[src/rtl/attribute_number_parser_if.sv]
// Character-stream handshake and result bus between the attribute tokenizer
// and the number parser.
interface attribute_number_parser_if #(
    parameter int VALUE_BITS = 10,
    parameter int CHAR_BITS  = 8,
    parameter int MAX_DIGITS = 6
);
    localparam int CNT_BITS = $clog2(MAX_DIGITS + 2);

    logic                  start;
    logic [CHAR_BITS-1:0]  char;
    logic                  char_valid;
    logic                  char_ready;
    logic                  done;
    logic                  error;
    logic                  overflow;
    logic                  is_hex;
    logic                  is_percent;
    logic [VALUE_BITS-1:0] value;
    logic [CNT_BITS-1:0]   digit_count;

    modport master (
        output start, char, char_valid,
        input  char_ready, done, error, overflow, is_hex, is_percent, value, digit_count
    );

    modport slave (
        input  start, char, char_valid,
        output char_ready, done, error, overflow, is_hex, is_percent, value, digit_count
    );
endinterface

[src/rtl/attribute_number_parser.sv]
// HTML attribute value -> unsigned number: decimal, "px"/"%" suffixes, saturation.
// Hex ("#" prefix) parsing is built only when ATTRIBUTE_NUMBER_PARSER_HEX_EN is defined.
module attribute_number_parser #(
    parameter int VALUE_BITS = 10,
    parameter int CHAR_BITS  = 8,
    parameter int MAX_DIGITS = 6
) (
    input logic clock,
    input logic reset_n,
    attribute_number_parser_if.slave bus
);
    localparam int CNT_BITS = $clog2(MAX_DIGITS + 2);
    localparam int WIDE     = VALUE_BITS + 4;
    localparam logic [WIDE-1:0] MAX_VAL = {4'b0, {VALUE_BITS{1'b1}}};

    localparam logic [CHAR_BITS-1:0] CH_SP   = CHAR_BITS'(8'h20);
    localparam logic [CHAR_BITS-1:0] CH_QT   = CHAR_BITS'(8'h22);
    localparam logic [CHAR_BITS-1:0] CH_HASH = CHAR_BITS'(8'h23);
    localparam logic [CHAR_BITS-1:0] CH_PCT  = CHAR_BITS'(8'h25);
    localparam logic [CHAR_BITS-1:0] CH_0    = CHAR_BITS'(8'h30);
    localparam logic [CHAR_BITS-1:0] CH_9    = CHAR_BITS'(8'h39);
    localparam logic [CHAR_BITS-1:0] CH_GT   = CHAR_BITS'(8'h3E);
    localparam logic [CHAR_BITS-1:0] CH_P    = CHAR_BITS'(8'h70);
    localparam logic [CHAR_BITS-1:0] CH_X    = CHAR_BITS'(8'h78);

    typedef enum logic [2:0] {IDLE, FIRST, DEC, HEX, UNIT_P, SUF_END, DONE} state_t;

    state_t                state;
    logic                  ready_q, done_q, err_q, ovf_q, hex_q, pct_q;
    logic [VALUE_BITS-1:0] value_q;
    logic [CNT_BITS-1:0]   cnt_q;

    logic [CHAR_BITS-1:0]  c;
    logic                  is_dec, is_term, xfer, sat;
    logic [3:0]            dig;
    logic [WIDE-1:0]       dec_next, acc;
    logic [VALUE_BITS-1:0] val_d;
    logic [CNT_BITS-1:0]   cnt_d;

    assign c       = bus.char;
    assign xfer    = bus.char_valid & ready_q & ~bus.start;
    assign is_dec  = (c >= CH_0) && (c <= CH_9);
    assign is_term = (c == CH_SP) || (c == CH_GT) || (c == CH_QT);

`ifdef ATTRIBUTE_NUMBER_PARSER_HEX_EN
    localparam logic [CHAR_BITS-1:0] CH_LA = CHAR_BITS'(8'h61);
    localparam logic [CHAR_BITS-1:0] CH_LF = CHAR_BITS'(8'h66);
    localparam logic [CHAR_BITS-1:0] CH_UA = CHAR_BITS'(8'h41);
    localparam logic [CHAR_BITS-1:0] CH_UF = CHAR_BITS'(8'h46);
    logic            is_hexd;
    logic [WIDE-1:0] hex_next;
    assign is_hexd  = is_dec || ((c >= CH_LA) && (c <= CH_LF)) || ((c >= CH_UA) && (c <= CH_UF));
    // Both 'a'..'f' and 'A'..'F' have low nibble 1..6, so +9 maps them to 10..15.
    assign dig      = is_dec ? c[3:0] : c[3:0] + 4'd9;
    assign hex_next = {value_q, 4'b0} | WIDE'(dig);
    assign acc      = (state == HEX) ? hex_next : dec_next;
`else
    assign dig      = c[3:0];
    assign acc      = dec_next;
`endif

    // Wide accumulate so a single step past the ceiling is visible before truncation.
    assign dec_next = WIDE'(value_q) * WIDE'(10) + WIDE'(dig);
    assign sat      = ovf_q || (cnt_q >= CNT_BITS'(MAX_DIGITS)) || (acc > MAX_VAL);
    assign val_d    = sat ? '1 : acc[VALUE_BITS-1:0];
    assign cnt_d    = (cnt_q == CNT_BITS'(MAX_DIGITS + 1)) ? cnt_q : cnt_q + 1'b1;

    always_ff @(posedge clock or negedge reset_n) begin
        if (!reset_n) begin
            state   <= IDLE;
            ready_q <= 1'b0;
            done_q  <= 1'b0;
            err_q   <= 1'b0;
            ovf_q   <= 1'b0;
            hex_q   <= 1'b0;
            pct_q   <= 1'b0;
            value_q <= '0;
            cnt_q   <= '0;
        end else if (bus.start) begin
            state   <= FIRST;
            ready_q <= 1'b1;
            done_q  <= 1'b0;
            err_q   <= 1'b0;
            ovf_q   <= 1'b0;
            hex_q   <= 1'b0;
            pct_q   <= 1'b0;
            value_q <= '0;
            cnt_q   <= '0;
        end else if (xfer) begin
            case (state)
                FIRST: begin
                    if (is_dec) begin
                        state <= DEC; value_q <= val_d; ovf_q <= sat; cnt_q <= cnt_d;
`ifdef ATTRIBUTE_NUMBER_PARSER_HEX_EN
                    end else if (c == CH_HASH) begin
                        state <= HEX; hex_q <= 1'b1;
`endif
                    end else begin
                        state <= DONE; ready_q <= 1'b0; done_q <= 1'b1; err_q <= 1'b1;
                    end
                end
                DEC: begin
                    if (is_dec) begin
                        value_q <= val_d; ovf_q <= sat; cnt_q <= cnt_d;
                    end else if (c == CH_P) begin
                        state <= UNIT_P;
                    end else if (c == CH_PCT) begin
                        state <= SUF_END; pct_q <= 1'b1;
                    end else begin
                        state <= DONE; ready_q <= 1'b0; done_q <= 1'b1; err_q <= !is_term;
                    end
                end
`ifdef ATTRIBUTE_NUMBER_PARSER_HEX_EN
                HEX: begin
                    if (is_hexd) begin
                        value_q <= val_d; ovf_q <= sat; cnt_q <= cnt_d;
                    end else begin
                        state <= DONE; ready_q <= 1'b0; done_q <= 1'b1;
                        err_q <= !is_term || (cnt_q == '0);
                    end
                end
`endif
                UNIT_P: begin
                    if (c == CH_X) begin
                        state <= SUF_END;
                    end else begin
                        state <= DONE; ready_q <= 1'b0; done_q <= 1'b1; err_q <= 1'b1;
                    end
                end
                SUF_END: begin
                    state <= DONE; ready_q <= 1'b0; done_q <= 1'b1; err_q <= !is_term;
                end
                default: ;
            endcase
        end
    end

    assign bus.char_ready  = ready_q & ~bus.start;
    assign bus.done        = done_q;
    assign bus.error       = err_q;
    assign bus.overflow    = ovf_q;
    assign bus.is_hex      = hex_q;
    assign bus.is_percent  = pct_q;
    assign bus.value       = value_q;
    assign bus.digit_count = cnt_q;
endmodule

[src/flat_wrapper.sv]
// flat-port wrapper written by rule: the top's interface ports become plain ports
module attribute_number_parser_flat 
#(
    parameter int VALUE_BITS = 10,
    parameter int CHAR_BITS  = 8,
    parameter int MAX_DIGITS = 6
)
  (clock, reset_n, bus_start, bus_char, bus_char_valid, bus_char_ready, bus_done, bus_error, bus_overflow, bus_is_hex, bus_is_percent, bus_value, bus_digit_count);
  attribute_number_parser_if #(.VALUE_BITS(VALUE_BITS), .CHAR_BITS(CHAR_BITS), .MAX_DIGITS(MAX_DIGITS)) bus_i ();
  input logic clock;
  input logic reset_n;
  input wire logic [$bits(bus_i.start)-1:0] bus_start;
  input wire logic [$bits(bus_i.char)-1:0] bus_char;
  input wire logic [$bits(bus_i.char_valid)-1:0] bus_char_valid;
  output wire logic [$bits(bus_i.char_ready)-1:0] bus_char_ready;
  output wire logic [$bits(bus_i.done)-1:0] bus_done;
  output wire logic [$bits(bus_i.error)-1:0] bus_error;
  output wire logic [$bits(bus_i.overflow)-1:0] bus_overflow;
  output wire logic [$bits(bus_i.is_hex)-1:0] bus_is_hex;
  output wire logic [$bits(bus_i.is_percent)-1:0] bus_is_percent;
  output wire logic [$bits(bus_i.value)-1:0] bus_value;
  output wire logic [$bits(bus_i.digit_count)-1:0] bus_digit_count;
  assign bus_i.start = bus_start;
  assign bus_i.char = bus_char;
  assign bus_i.char_valid = bus_char_valid;
  assign bus_char_ready = bus_i.char_ready;
  assign bus_done = bus_i.done;
  assign bus_error = bus_i.error;
  assign bus_overflow = bus_i.overflow;
  assign bus_is_hex = bus_i.is_hex;
  assign bus_is_percent = bus_i.is_percent;
  assign bus_value = bus_i.value;
  assign bus_digit_count = bus_i.digit_count;
  attribute_number_parser #(.VALUE_BITS(VALUE_BITS), .CHAR_BITS(CHAR_BITS), .MAX_DIGITS(MAX_DIGITS)) u_core (.clock(clock), .reset_n(reset_n), .bus(bus_i));
endmodule
[config.mk]
export PLATFORM = asap7
export DESIGN_NAME = attribute_number_parser_flat
export DESIGN_NICKNAME = d
export VERILOG_FILES = /design/src/rtl/attribute_number_parser_if.sv /design/src/rtl/attribute_number_parser.sv /design/src/flat_wrapper.sv
export SDC_FILE = /design/constraint.sdc
export NUM_CORES = 1
export LEC_CHECK = 0
export ABC_CLOCK_PERIOD_IN_PS = 1205
export BUFFER_PORTS_ARGS = -buffer_cell BUFx2_ASAP7_75t_R
export CAP_MARGIN = 20
export CORE_ASPECT_RATIO = 0.75
export CORE_MARGIN = 1.5
export CORE_UTILIZATION = 30
export CORNER = TC
export CTS_BUF_LIST = BUFx4_ASAP7_75t_R BUFx8_ASAP7_75t_R
export DETAILED_ROUTE_END_ITERATION = 8
export PLACE_DENSITY = 0.52
export SLEW_MARGIN = 10
export SYNTH_ARGS = -nofsm -noshare
export SYNTH_HDL_FRONTEND = slang
export SYNTH_SLANG_ARGS = --single-unit
[constraint.sdc]
# times in ps, capacitances in fF
create_clock -name clock -period 1205 [get_ports clock]
set_input_delay 60.25 -clock clock [delete_from_list [all_inputs] [get_ports clock]]
set_output_delay 60.25 -clock clock [all_outputs]
set_load 0.5 [all_outputs]
==> out/metrics.csv, run 1 <==
metric;value;unit
Hold Slack;17.5;ps
setup TNS;0;ps
Final Total Pwr;0.167;mW
fin nets;288;
clock share of power;0.072;
warnings from Yosys;1;
Setup Buffers After CTS;0;
Final Skew;3.11;ps
Post-DP HPWL;466;um
crit-path max FO;11;
Routability Congestion;0.526;
Comb pwr share;0.704;
Iter 0 DRT Violations;45;
count leader, synth;INVx1;
Distinct cells, synth;42;
fraction of final layout cells sized beyond drive strength 1;0.381;
Req. time, crit path;1241;ps
power density cells;4950;nW/um^2
CTS H-Tree Depth;1;
core footprint;96.3;sq um
synth top area cells;DFFASRHQNx1 (26%), XNOR2x2 (5.3%), OA21x2 (5.1%);
Reg2Reg Depth;13;
NetSw;0.0719;mW
Leak;22.5;nW
Area Growth Syn to Fin;12.3;%
global-route wire length before repair;945;um
Final min period;531;ps
FP Rows;31;
total number of vias;2095;
largest area contributor in the netlist;DFFASRHQNx1;
Seq cells post-synth;21;
Post-Layout Cell Count;332;
root cell of the clock tree;BUFx4;
Vias/cell;6.31;
PortBufs;29;
Multi-input gate area;18.7;sq um
top_reg_cell synth;DFFASRHQNx1;
top cells by count, synth;INVx1 (29), DFFASRHQNx1 (21), AO21x1 (17);
Max Freq;1880;MHz
cts hold-fix bufs;0;
clock-pin slew on the worst setup and hold paths;23;ps
Max Slew Vio Count;0;
pin count of the biggest net entering global routing;22;
cell count after synthesis;231;
top-area cell type share of the netlist area;0.265;
CP endpoint kind;flip-flop;
Initial Util;0.312;
slew at the pin closest to its max-slew limit;117;ps
Seq/Total Area, Yosys;0.265;
Net Sw Frac;0.431;
drt first pass iters;4;
unrepaired setup endpoints after global routing;no;
Cell Chain, Critical Path;XOR2x2 > AND2x2 > FAx1 > INVx1 > FAx1 > XNOR2x2 > XNOR2x2 > XNOR2x2 > AND4x1 > AND3x1 > AOI211x1 > BUFx3 > NAND2x1;
I/O pin count;31;
antenna diode count;0;
GRT Overall Usage;0.0420;
total CTS buffers;3;
worst setup margin;674;ps
Relative slew margins;0.634;
Cell Area, Synth;30.1;sq um
dpl ws;671;ps
TritonCTS clock tree;done;
max incr delay on CP;95;ps
fillers;489;
status;complete, no violations;
Max-Cap Viols;0;
placed insts;328;
CTS max path bufs;2;
DRT antenna net count;0;
full die area;170;sq um
Chip Height;11.7;um
Clock Latency Late Sink;53;ps
Arr. time, crit path;567;ps
CTS Sinks;21;
# DRC;0;
endpoints failing hold;0;
Crit Path Class;flip-flop to flip-flop;
fin crit share;0.441;
vias in the first global route;1982;
VDD IR-drop max;0.00101;V
FF+latch area;7.96;sq um
Setup Viol. Count Final;0;
Die Wd;14.6;um
WL per Instance;1.71;um
final WL;569;um
Async S/R FF share, synth;1.00;
crit-path most repeated cell;XNOR2x2;
worst hold path type;primary input to async pin;
total gr overflow;0;
critical path startpoint category;flip-flop;
Int Power;0.0951;mW
Seq pwr share;0.224;
slowest cell on the critical path;DFFASRHQNx1;
# resized after CTS;0;
Syn Area/Cell;0.130;sq um
[final cells by class]
class | instances | area share
clock buffers | 4 | 0.0121
inverters | 34 | 0.0501
multi-input cells | 159 | 0.555
flip-flops and latches | 21 | 0.236
well taps | 62 | 0.0536
tie cells | 22 | 0.0285
repair buffers | 30 | 0.0652
[power by group through the flow]
stage | clock (mW) | combinational (mW) | sequential, mW
after floorplan | 0 | 0.118 | 0.0287
after global placement | 0 | 0.118 | 0.0380
after detailed placement | 0 | 0.118 | 0.0381
after CTS | 0.0123 | 0.118 | 0.0376
after global routing | 0.0130 | 0.123 | 0.0382
final | 0.0120 | 0.118 | 0.0374
[path summary, 6_finish.rpt]
check / from / to / slack [ps]
max: u_core.bus.value[3] / u_core.bus.value[4] / 674
min: reset_n / u_core.ready_q / 17
max reg2reg: u_core.bus.value[3] / u_core.bus.value[4] / 674
min reg2reg: u_core.bus.done / u_core.bus.done / 58
max in group asynchronous: reset_n / u_core.bus.value[6] / 1166
min in group clock: bus_start / u_core.bus.done / 47
[cells by family (layout without fill, tap and decap cells)]
logic type | after synthesis | count (layout) | share of synthesized area
adder cells (fa/ha/maj) | 6 | 6 | 0.0383
AND/OR/NAND/NOR | 66 | 66 | 0.216
other | 2 | 22 | 0.00291
buffers and inverters | 49 | 68 | 0.110
flip-flops | 21 | 21 | 0.265
AO/OA/AOI/OAI | 67 | 67 | 0.261
XOR/XNOR | 20 | 20 | 0.107
[cells in the final DEF, fill, tap and decap left out, types with 10 or more instances in the layout]
| master | synthesis | routed |
|---|---|---|
| TIEHIx1 | 1 | 21 |
| DFFASRHQNx1 | 21 | 21 |
| NOR2x1 | 12 | 12 |
| XNOR2x2 | 10 | 10 |
| INVx1 | 29 | 29 |
| OA21x2 | 15 | 15 |
| BUFx2 | 6 | 29 |
| AND3x1 | 10 | 10 |
| AO21x1 | 17 | 17 |
[per-stage QoR]
step	utilization	area (sq um)
detailed placement	0.346	33.3
finish	0.351	33.8
global route	0.351	33.8
floorplan	-	30.9
CTS	0.351	33.8
global placement	0.346	33.3
[registers in the layout, indices dropped and copies added (netlist names)]
signal / count
u_core.bus.is_percent: 1
u_core.bus.value: 10
u_core.bus.error: 1
u_core.bus.overflow: 1
u_core.bus.digit_count: 3
u_core.state: 3
u_core.ready_q: 1
u_core.bus.done: 1
[worst max-delay path, delay by kind of cell, from the launching register on]
family / cells / cell delay [ps]
AOI/OAI and AO/OA: 1 / 12
xor gates and xnor gates: 4 / 154
adders and majority gates: 2 / 65
buffers and inverters: 2 / 67
DFF: 1 / 95
and+or+nand+nor: 4 / 116
[layer usage]
layer  routed length, um  GRT usage  up-vias
M6                     0          0        0
M4                    45     0.0193       17
M7                     0          0        -
M3                   241     0.0728       87
M2                   267      0.106     1167
M5                    15    0.00709        0
M1                     -          -      824
No activity file was read; power rests on OpenSTA's default activity.
==> run 2, diff against run 1 <==
ABC_CLOCK_PERIOD_IN_PS = 425   (was 1205)
PLACE_DENSITY = 0.54   (was 0.52)
clock period = 425 ps   (was 1205 ps; I/O delays follow)
==> out/metrics.csv, run 2 (synthesized netlist as in run 1, its figures left out) <==
metric;value;unit;change
Relative slew margins;0.666;;+0.0321
Max-Cap Viols;0;;unchanged
Clock Latency Late Sink;53;ps;about the same
worst hold path type;primary input to async pin;;
M3 WL post-DR;258;um;+7.1%
Multi-input gate area;18.8;sq um;+0.62%
fin nets;314;;+9.0%
Iter 0 DRT Violations;65;;+44%
fin crit share;1.05;;+0.612
crit-path max FO;6;;-5
WL per Instance;1.70;um;-0.58%
Final Skew;3.30;ps;+0.192 ps
max FFs per register;10;;unchanged
Cell Chain, Critical Path;XOR2x2 > AND2x4 > FAx1 > INVx1 > FAx1 > XNOR2x2 > XNOR2x2 > XNOR2x2 > AND4x1 > AND3x1 > AOI211x1 > BUFx6f > NAND2x2;;
slew at the pin closest to its max-slew limit;107;ps;-10.3 ps
Die Wd;14.6;um;unchanged
# DRC;0;;unchanged
Post-DP HPWL;500;um;+7.3%
Vias/cell;6.12;;-3.0%
CTS Sinks;21;;unchanged
M2 wire length;288;um;+7.9%
total CTS buffers;3;;unchanged
power density cells;14900;nW/um^2;+200%
most frequent cells in the layout;BUFx2 (31), INVx1 (29), BUFx3 (23);;
core footprint;96.3;sq um;unchanged
total gr overflow;0;;unchanged
CTS H-Tree Depth;1;;unchanged
full die area;170;sq um;unchanged
CTS max path bufs;2;;unchanged
endpoints failing hold;0;;unchanged
PortBufs;29;;unchanged
FP Rows;31;;unchanged
drt first pass iters;3;;-1
most common cell after layout, fill and taps aside;BUFx2;;
reg-to-reg startpoint;u_core.bus.value[1];;
Leak;26.2;nW;+17%
unrepaired setup endpoints after global routing;yes;;
Setup Viol. Count Final;11;;+11
crit-path most repeated cell;XNOR2x2;;
FF+latch area;7.96;sq um;unchanged
placed insts;350;;+6.7%
CP endpoint kind;flip-flop;;
GRT Overall Usage;0.0450;;+0.00295
I/O pin count;31;;unchanged
Crit Path Class;flip-flop to flip-flop;;
vias in the first global route;2087;;+5.3%
Area Growth Syn to Fin;20.5;%;
M4 WL;54;um;+20%
slowest cell on the critical path;DFFASRHQNx1;;
DRT antenna net count;0;;unchanged
Final min period;447;ps;-83.7 ps
R2R setup slack;-22;ps;-696 ps
final WL;610;um;+7.2%
Chip Height;11.7;um;unchanged
global-route wire length before repair;1010;um;+6.9%
failing checks;negative setup slack;;
Reg2Reg Depth;13;;unchanged
total number of vias;2192;;+4.6%
setup TNS;-181;ps;-181 ps
VDD IR-drop max;0.00323;V;+220%
Buf+Inv Stages, Crit Path;2;;unchanged
worst setup margin;-22.3;ps;-696 ps
cell family with most CP delay;XOR/XNOR gates;;
Post-Layout Cell Count;358;;+7.8%
max incr delay on CP;66;ps;-29 ps
pin count of the biggest net entering global routing;22;;unchanged
Req. time, crit path;461;ps;-780 ps
critical path startpoint category;flip-flop;;
clock-pin slew on the worst setup and hold paths;24;ps;about the same
Max Freq;2240;MHz;+19%
fillers;489;;unchanged
fraction of final layout cells sized beyond drive strength 1;0.439;;+0.0577
Initial Util;0.312;;unchanged
root cell of the clock tree;BUFx4;;
Routability Congestion;0.521;;-0.97%
antenna diode count;0;;unchanged
Arr. time, crit path;483;ps;-84 ps
TritonCTS clock tree;done;;
status;finished, violations left;;
Max Slew Vio Count;0;;unchanged
Hold Slack;7.38;ps;-10.1 ps
terminus of the critical flop-to-flop path;u_core.bus.value[4];;
-- run 2: cell count changes in the layout (fill, tap and decap cells not counted) --
cell,before,now
AND2x4,0,1
NAND2x1,9,8
BUFx6f,0,2
NAND2x2,9,10
BUFx2,29,31
BUFx3,1,23
AND2x2,5,4
-- run 2: routing by layer --
layer / share of wire / GRT usage / vias to the layer above
M1: - / - / 876
M6: 0 / 0 / 0
M4: 0.089 / 0.0200 / 12
M2: 0.47 / 0.116 / 1219
M3: 0.42 / 0.0775 / 85
M7: 0 / 0 / -
M5: 0.015 / 0.00538 / 0
-- run 2: area by class of cell --
class / instances / share of cell area
Clock buffer: 4 / 0.0113
Inverter: 34 / 0.0467
Multi-Input combinational cell: 159 / 0.520
Sequential cell: 21 / 0.220
Tap cell: 62 / 0.0499
Tie cell: 22 / 0.0266
Timing Repair Buffer: 56 / 0.126
-- run 2: repair_timing --
item	in CTS	in global routing
gates cloned	1	0
setup endpoints to repair	11	11
endpoints found under the hold margin	21	0
pin swaps	6	9
setup buffers	1	0
hold buffers	2	0
resized for setup	3	1
-- run 2: stage by stage --
| step | area [sq um] | setup slack [ps] | total power [mW] | utilization |
|---|---|---|---|---|
| after floorplan | 30.9 | -60.4 | 0.415 | - |
| after global placement | 35.3 | -18.6 | 0.499 | 0.367 |
| after detailed placement | 35.3 | -26.8 | 0.500 | 0.367 |
| after CTS | 36.2 | -21.8 | 0.542 | 0.376 |
| after global routing | 36.2 | -40.1 | 0.563 | 0.376 |
| final | 36.2 | -22.3 | 0.538 | 0.376 |
-- run 2: tightest hold or removal path, cell delays in order --
cell and delay [ps]:
BUFx2 13, BUFx2 16, BUFx2 47
-- run 2: power breakdown --
| part | switching (mW) | internal (mW) |
|---|---|---|
| Combinational | 0.181 | 0.236 |
| Sequential | 0.0182 | 0.0680 |
| Clock | 0.0181 | 0.0170 |
| Total | 0.218 | 0.321 |
-- run 2: how the worst max path moves through the flow --
stage,slack (ps),from,depth (start not counted),to
after CTS,-22,u_core.bus.value[1],13,u_core.bus.value[4]
after global placement,-19,u_core.bus.value[1],15,u_core.bus.value[4]
after global routing,-40,u_core.bus.value[2],15,u_core.bus.overflow
final,-22,u_core.bus.value[1],13,u_core.bus.value[4]
after floorplan,-60,u_core.bus.value[1],13,u_core.bus.overflow
after detailed placement,-27,u_core.bus.value[1],13,u_core.bus.value[4]
==> run 3, diff against run 2 <==
REMOVE_ABC_BUFFERS = 1   (was default)
SETUP_SLACK_MARGIN = 20.0   (was default)
==> out/metrics.csv, run 3 (synthesized netlist as in run 1, its figures left out) <==
metric;value;unit;change
max incr delay on CP;67;ps;about the same
TritonCTS clock tree;done;;
critical path startpoint category;flip-flop;;
crit-path most repeated cell;FAx1;;
Final Skew;3.71;ps;+0.413 ps
root cell of the clock tree;BUFx4;;
Max Slew Vio Count;0;;unchanged
Chip Height;11.7;um;unchanged
unrepaired setup endpoints after global routing;yes;;
VDD IR-drop max;0.00323;V;-0.10%
Req. time, crit path;472;ps;+11 ps
Arr. time, crit path;491;ps;+8 ps
endpoints failing hold;0;;unchanged
Relative slew margins;0.698;;+0.0322
pin count of the biggest net entering global routing;22;;unchanged
Buf+Inv Stages, Crit Path;3;;+1
status;finished, violations left;;
worst hold path type;primary input to flip-flop;;
fin crit share;1.04;;-0.00860
power density cells;15000;nW/um^2;+0.90%
Crit Path Class;flip-flop to flip-flop;;
Leak;26.6;nW;+1.4%
Initial Util;0.312;;unchanged
Max Freq;2250;MHz;+0.82%
failing checks;negative setup slack;;
Max-Cap Viols;0;;unchanged
CTS H-Tree Depth;1;;unchanged
Die Wd;14.6;um;unchanged
most frequent cells in the layout;BUFx2 (31), INVx1 (29), BUFx3 (27);;
vias in the first global route;2142;;+2.6%
PortBufs;29;;unchanged
max FFs per register;10;;unchanged
clock-pin slew on the worst setup and hold paths;26;ps;+2 ps
total number of vias;2230;;+1.7%
total CTS buffers;3;;unchanged
DRT antenna net count;0;;unchanged
Cell Area, Placed;35.5;sq um;+0.41%
Vias/cell;6.16;;+0.61%
Routability Congestion;0.512;;-1.8%
terminus of the critical flop-to-flop path;u_core.bus.overflow;;
CTS max path bufs;2;;unchanged
Multi-input gate area;18.8;sq um;unchanged
Area Growth Syn to Fin;21.6;%;
total gr overflow;0;;unchanged
Cell Chain, Critical Path;XOR2x2 > AND2x4 > FAx1 > INVx1 > FAx1 > BUFx3 > NOR2x1 > AO22x1 > AO22x2 > AO32x1 > AND3x1 > AO21x1 > AOI211x1 > BUFx6f > OAI21x1;;
fillers;491;;+0.41%
CTS Sinks;21;;unchanged
crit-path max FO;5;;-1
full die area;170;sq um;unchanged
Setup Viol. Count Final;11;;unchanged
most common cell after layout, fill and taps aside;BUFx2;;
setup TNS;-156;ps;+25.1 ps
GRT Overall Usage;0.0448;;-0.000191
CP endpoint kind;flip-flop;;
Final Total Pwr;0.548;mW;+1.8%
reg-to-reg startpoint;u_core.bus.value[1];;
dpl ws;-18.8;ps;+7.97 ps
final WL;599;um;-1.8%
Post-DP HPWL;500;um;-0.16%
cell family with most CP delay;compound AO/OA/AOI/OAI gates;;
fin nets;318;;+1.3%
fraction of final layout cells sized beyond drive strength 1;0.447;;+0.00748
WL per Instance;1.65;um;-2.9%
FP Rows;31;;unchanged
I/O pin count;31;;unchanged
drt first pass iters;4;;+1
slew at the pin closest to its max-slew limit;96.7;ps;-10.3 ps
Iter 0 DRT Violations;45;;-31%
Reg2Reg Depth;15;;+2
core footprint;96.3;sq um;unchanged
hold path depth;2;;
global-route wire length before repair;1040;um;+2.5%
fin area;36.6;sq um;+0.93%
# DRC;0;;unchanged
Clock Latency Late Sink;54;ps;about the same
antenna diode count;0;;unchanged
hold path start;bus_start;;
R2R setup slack;-19;ps;+4 ps
Worst Hold End;u_core.bus.done;;
Final min period;444;ps;-3.66 ps
worst setup margin;-18.6;ps;+3.66 ps
slowest cell on the critical path;DFFASRHQNx1;;
FF+latch area;7.96;sq um;unchanged
run 3: cell count changes in the layout (fill, tap and decap cells not counted), sizes merged:
cell	previous run	this run
BUF	60	63
INV	34	35
run 3: report_power, final:
group | total (mW) | switching, mW | leakage (nW) | internal [mW]
clock network | 0.0338 | 0.0198 | 0.460 | 0.0140
logic | 0.429 | 0.185 | 22.6 | 0.243
registers | 0.0858 | 0.0178 | 3.52 | 0.0680
total | 0.548 | 0.223 | 26.6 | 0.325
run 3: through the flow:
step,utilization,cells,hold slack [ps]
2_1_floorplan,-,236,0.0873
3_3_place_gp,0.368,351,38.5
3_5_place_dp,0.368,351,38.9
4_1_cts,0.379,361,5.07
5_1_grt,0.380,362,8.12
6_report,0.380,362,4.92
run 3: area by class of cell:
type,count,area share
Multi-Input combinational cell,159,0.515
Sequential cell,21,0.218
Timing Repair Buffer,60,0.134
Tap cell,62,0.0494
Inverter,34,0.0463
Tie cell,22,0.0263
Clock buffer,3,0.00837
Clock inverter,1,0.00239
run 3: metal layers:
metal  vias to the layer above  global-route usage  wire length [um]
M7                           -                   0                 0
M2                        1231               0.114               266
M1                         885                   -                 -
M4                          15              0.0133                46
M6                           0                   0                 0
M5                           0             0.00758                14
M3                          99              0.0820               272
run 3: how the worst max path moves through the flow:
stage | from | endpoint | slack, ps | depth (start not counted)
finish | u_core.bus.value[1] | u_core.bus.overflow | -19 | 15
global route | u_core.bus.value[1] | u_core.bus.overflow | -35 | 15
CTS | u_core.bus.value[1] | u_core.bus.overflow | -19 | 15
detailed placement | u_core.bus.value[2] | u_core.bus.value[4] | -19 | 13
global placement | u_core.bus.value[1] | u_core.bus.value[4] | -14 | 13
floorplan | u_core.bus.value[3] | u_core.bus.overflow | -134 | 13
run 3: repair_timing:
item                                    in CTS  in global routing
gates resized for setup                      2                  0
endpoints found under the hold margin       21                  0
pin swaps                                    0                  3
hold buffers                                 2                  0
setup buffers                                4                  1
endpoints found under the setup margin      11                 11
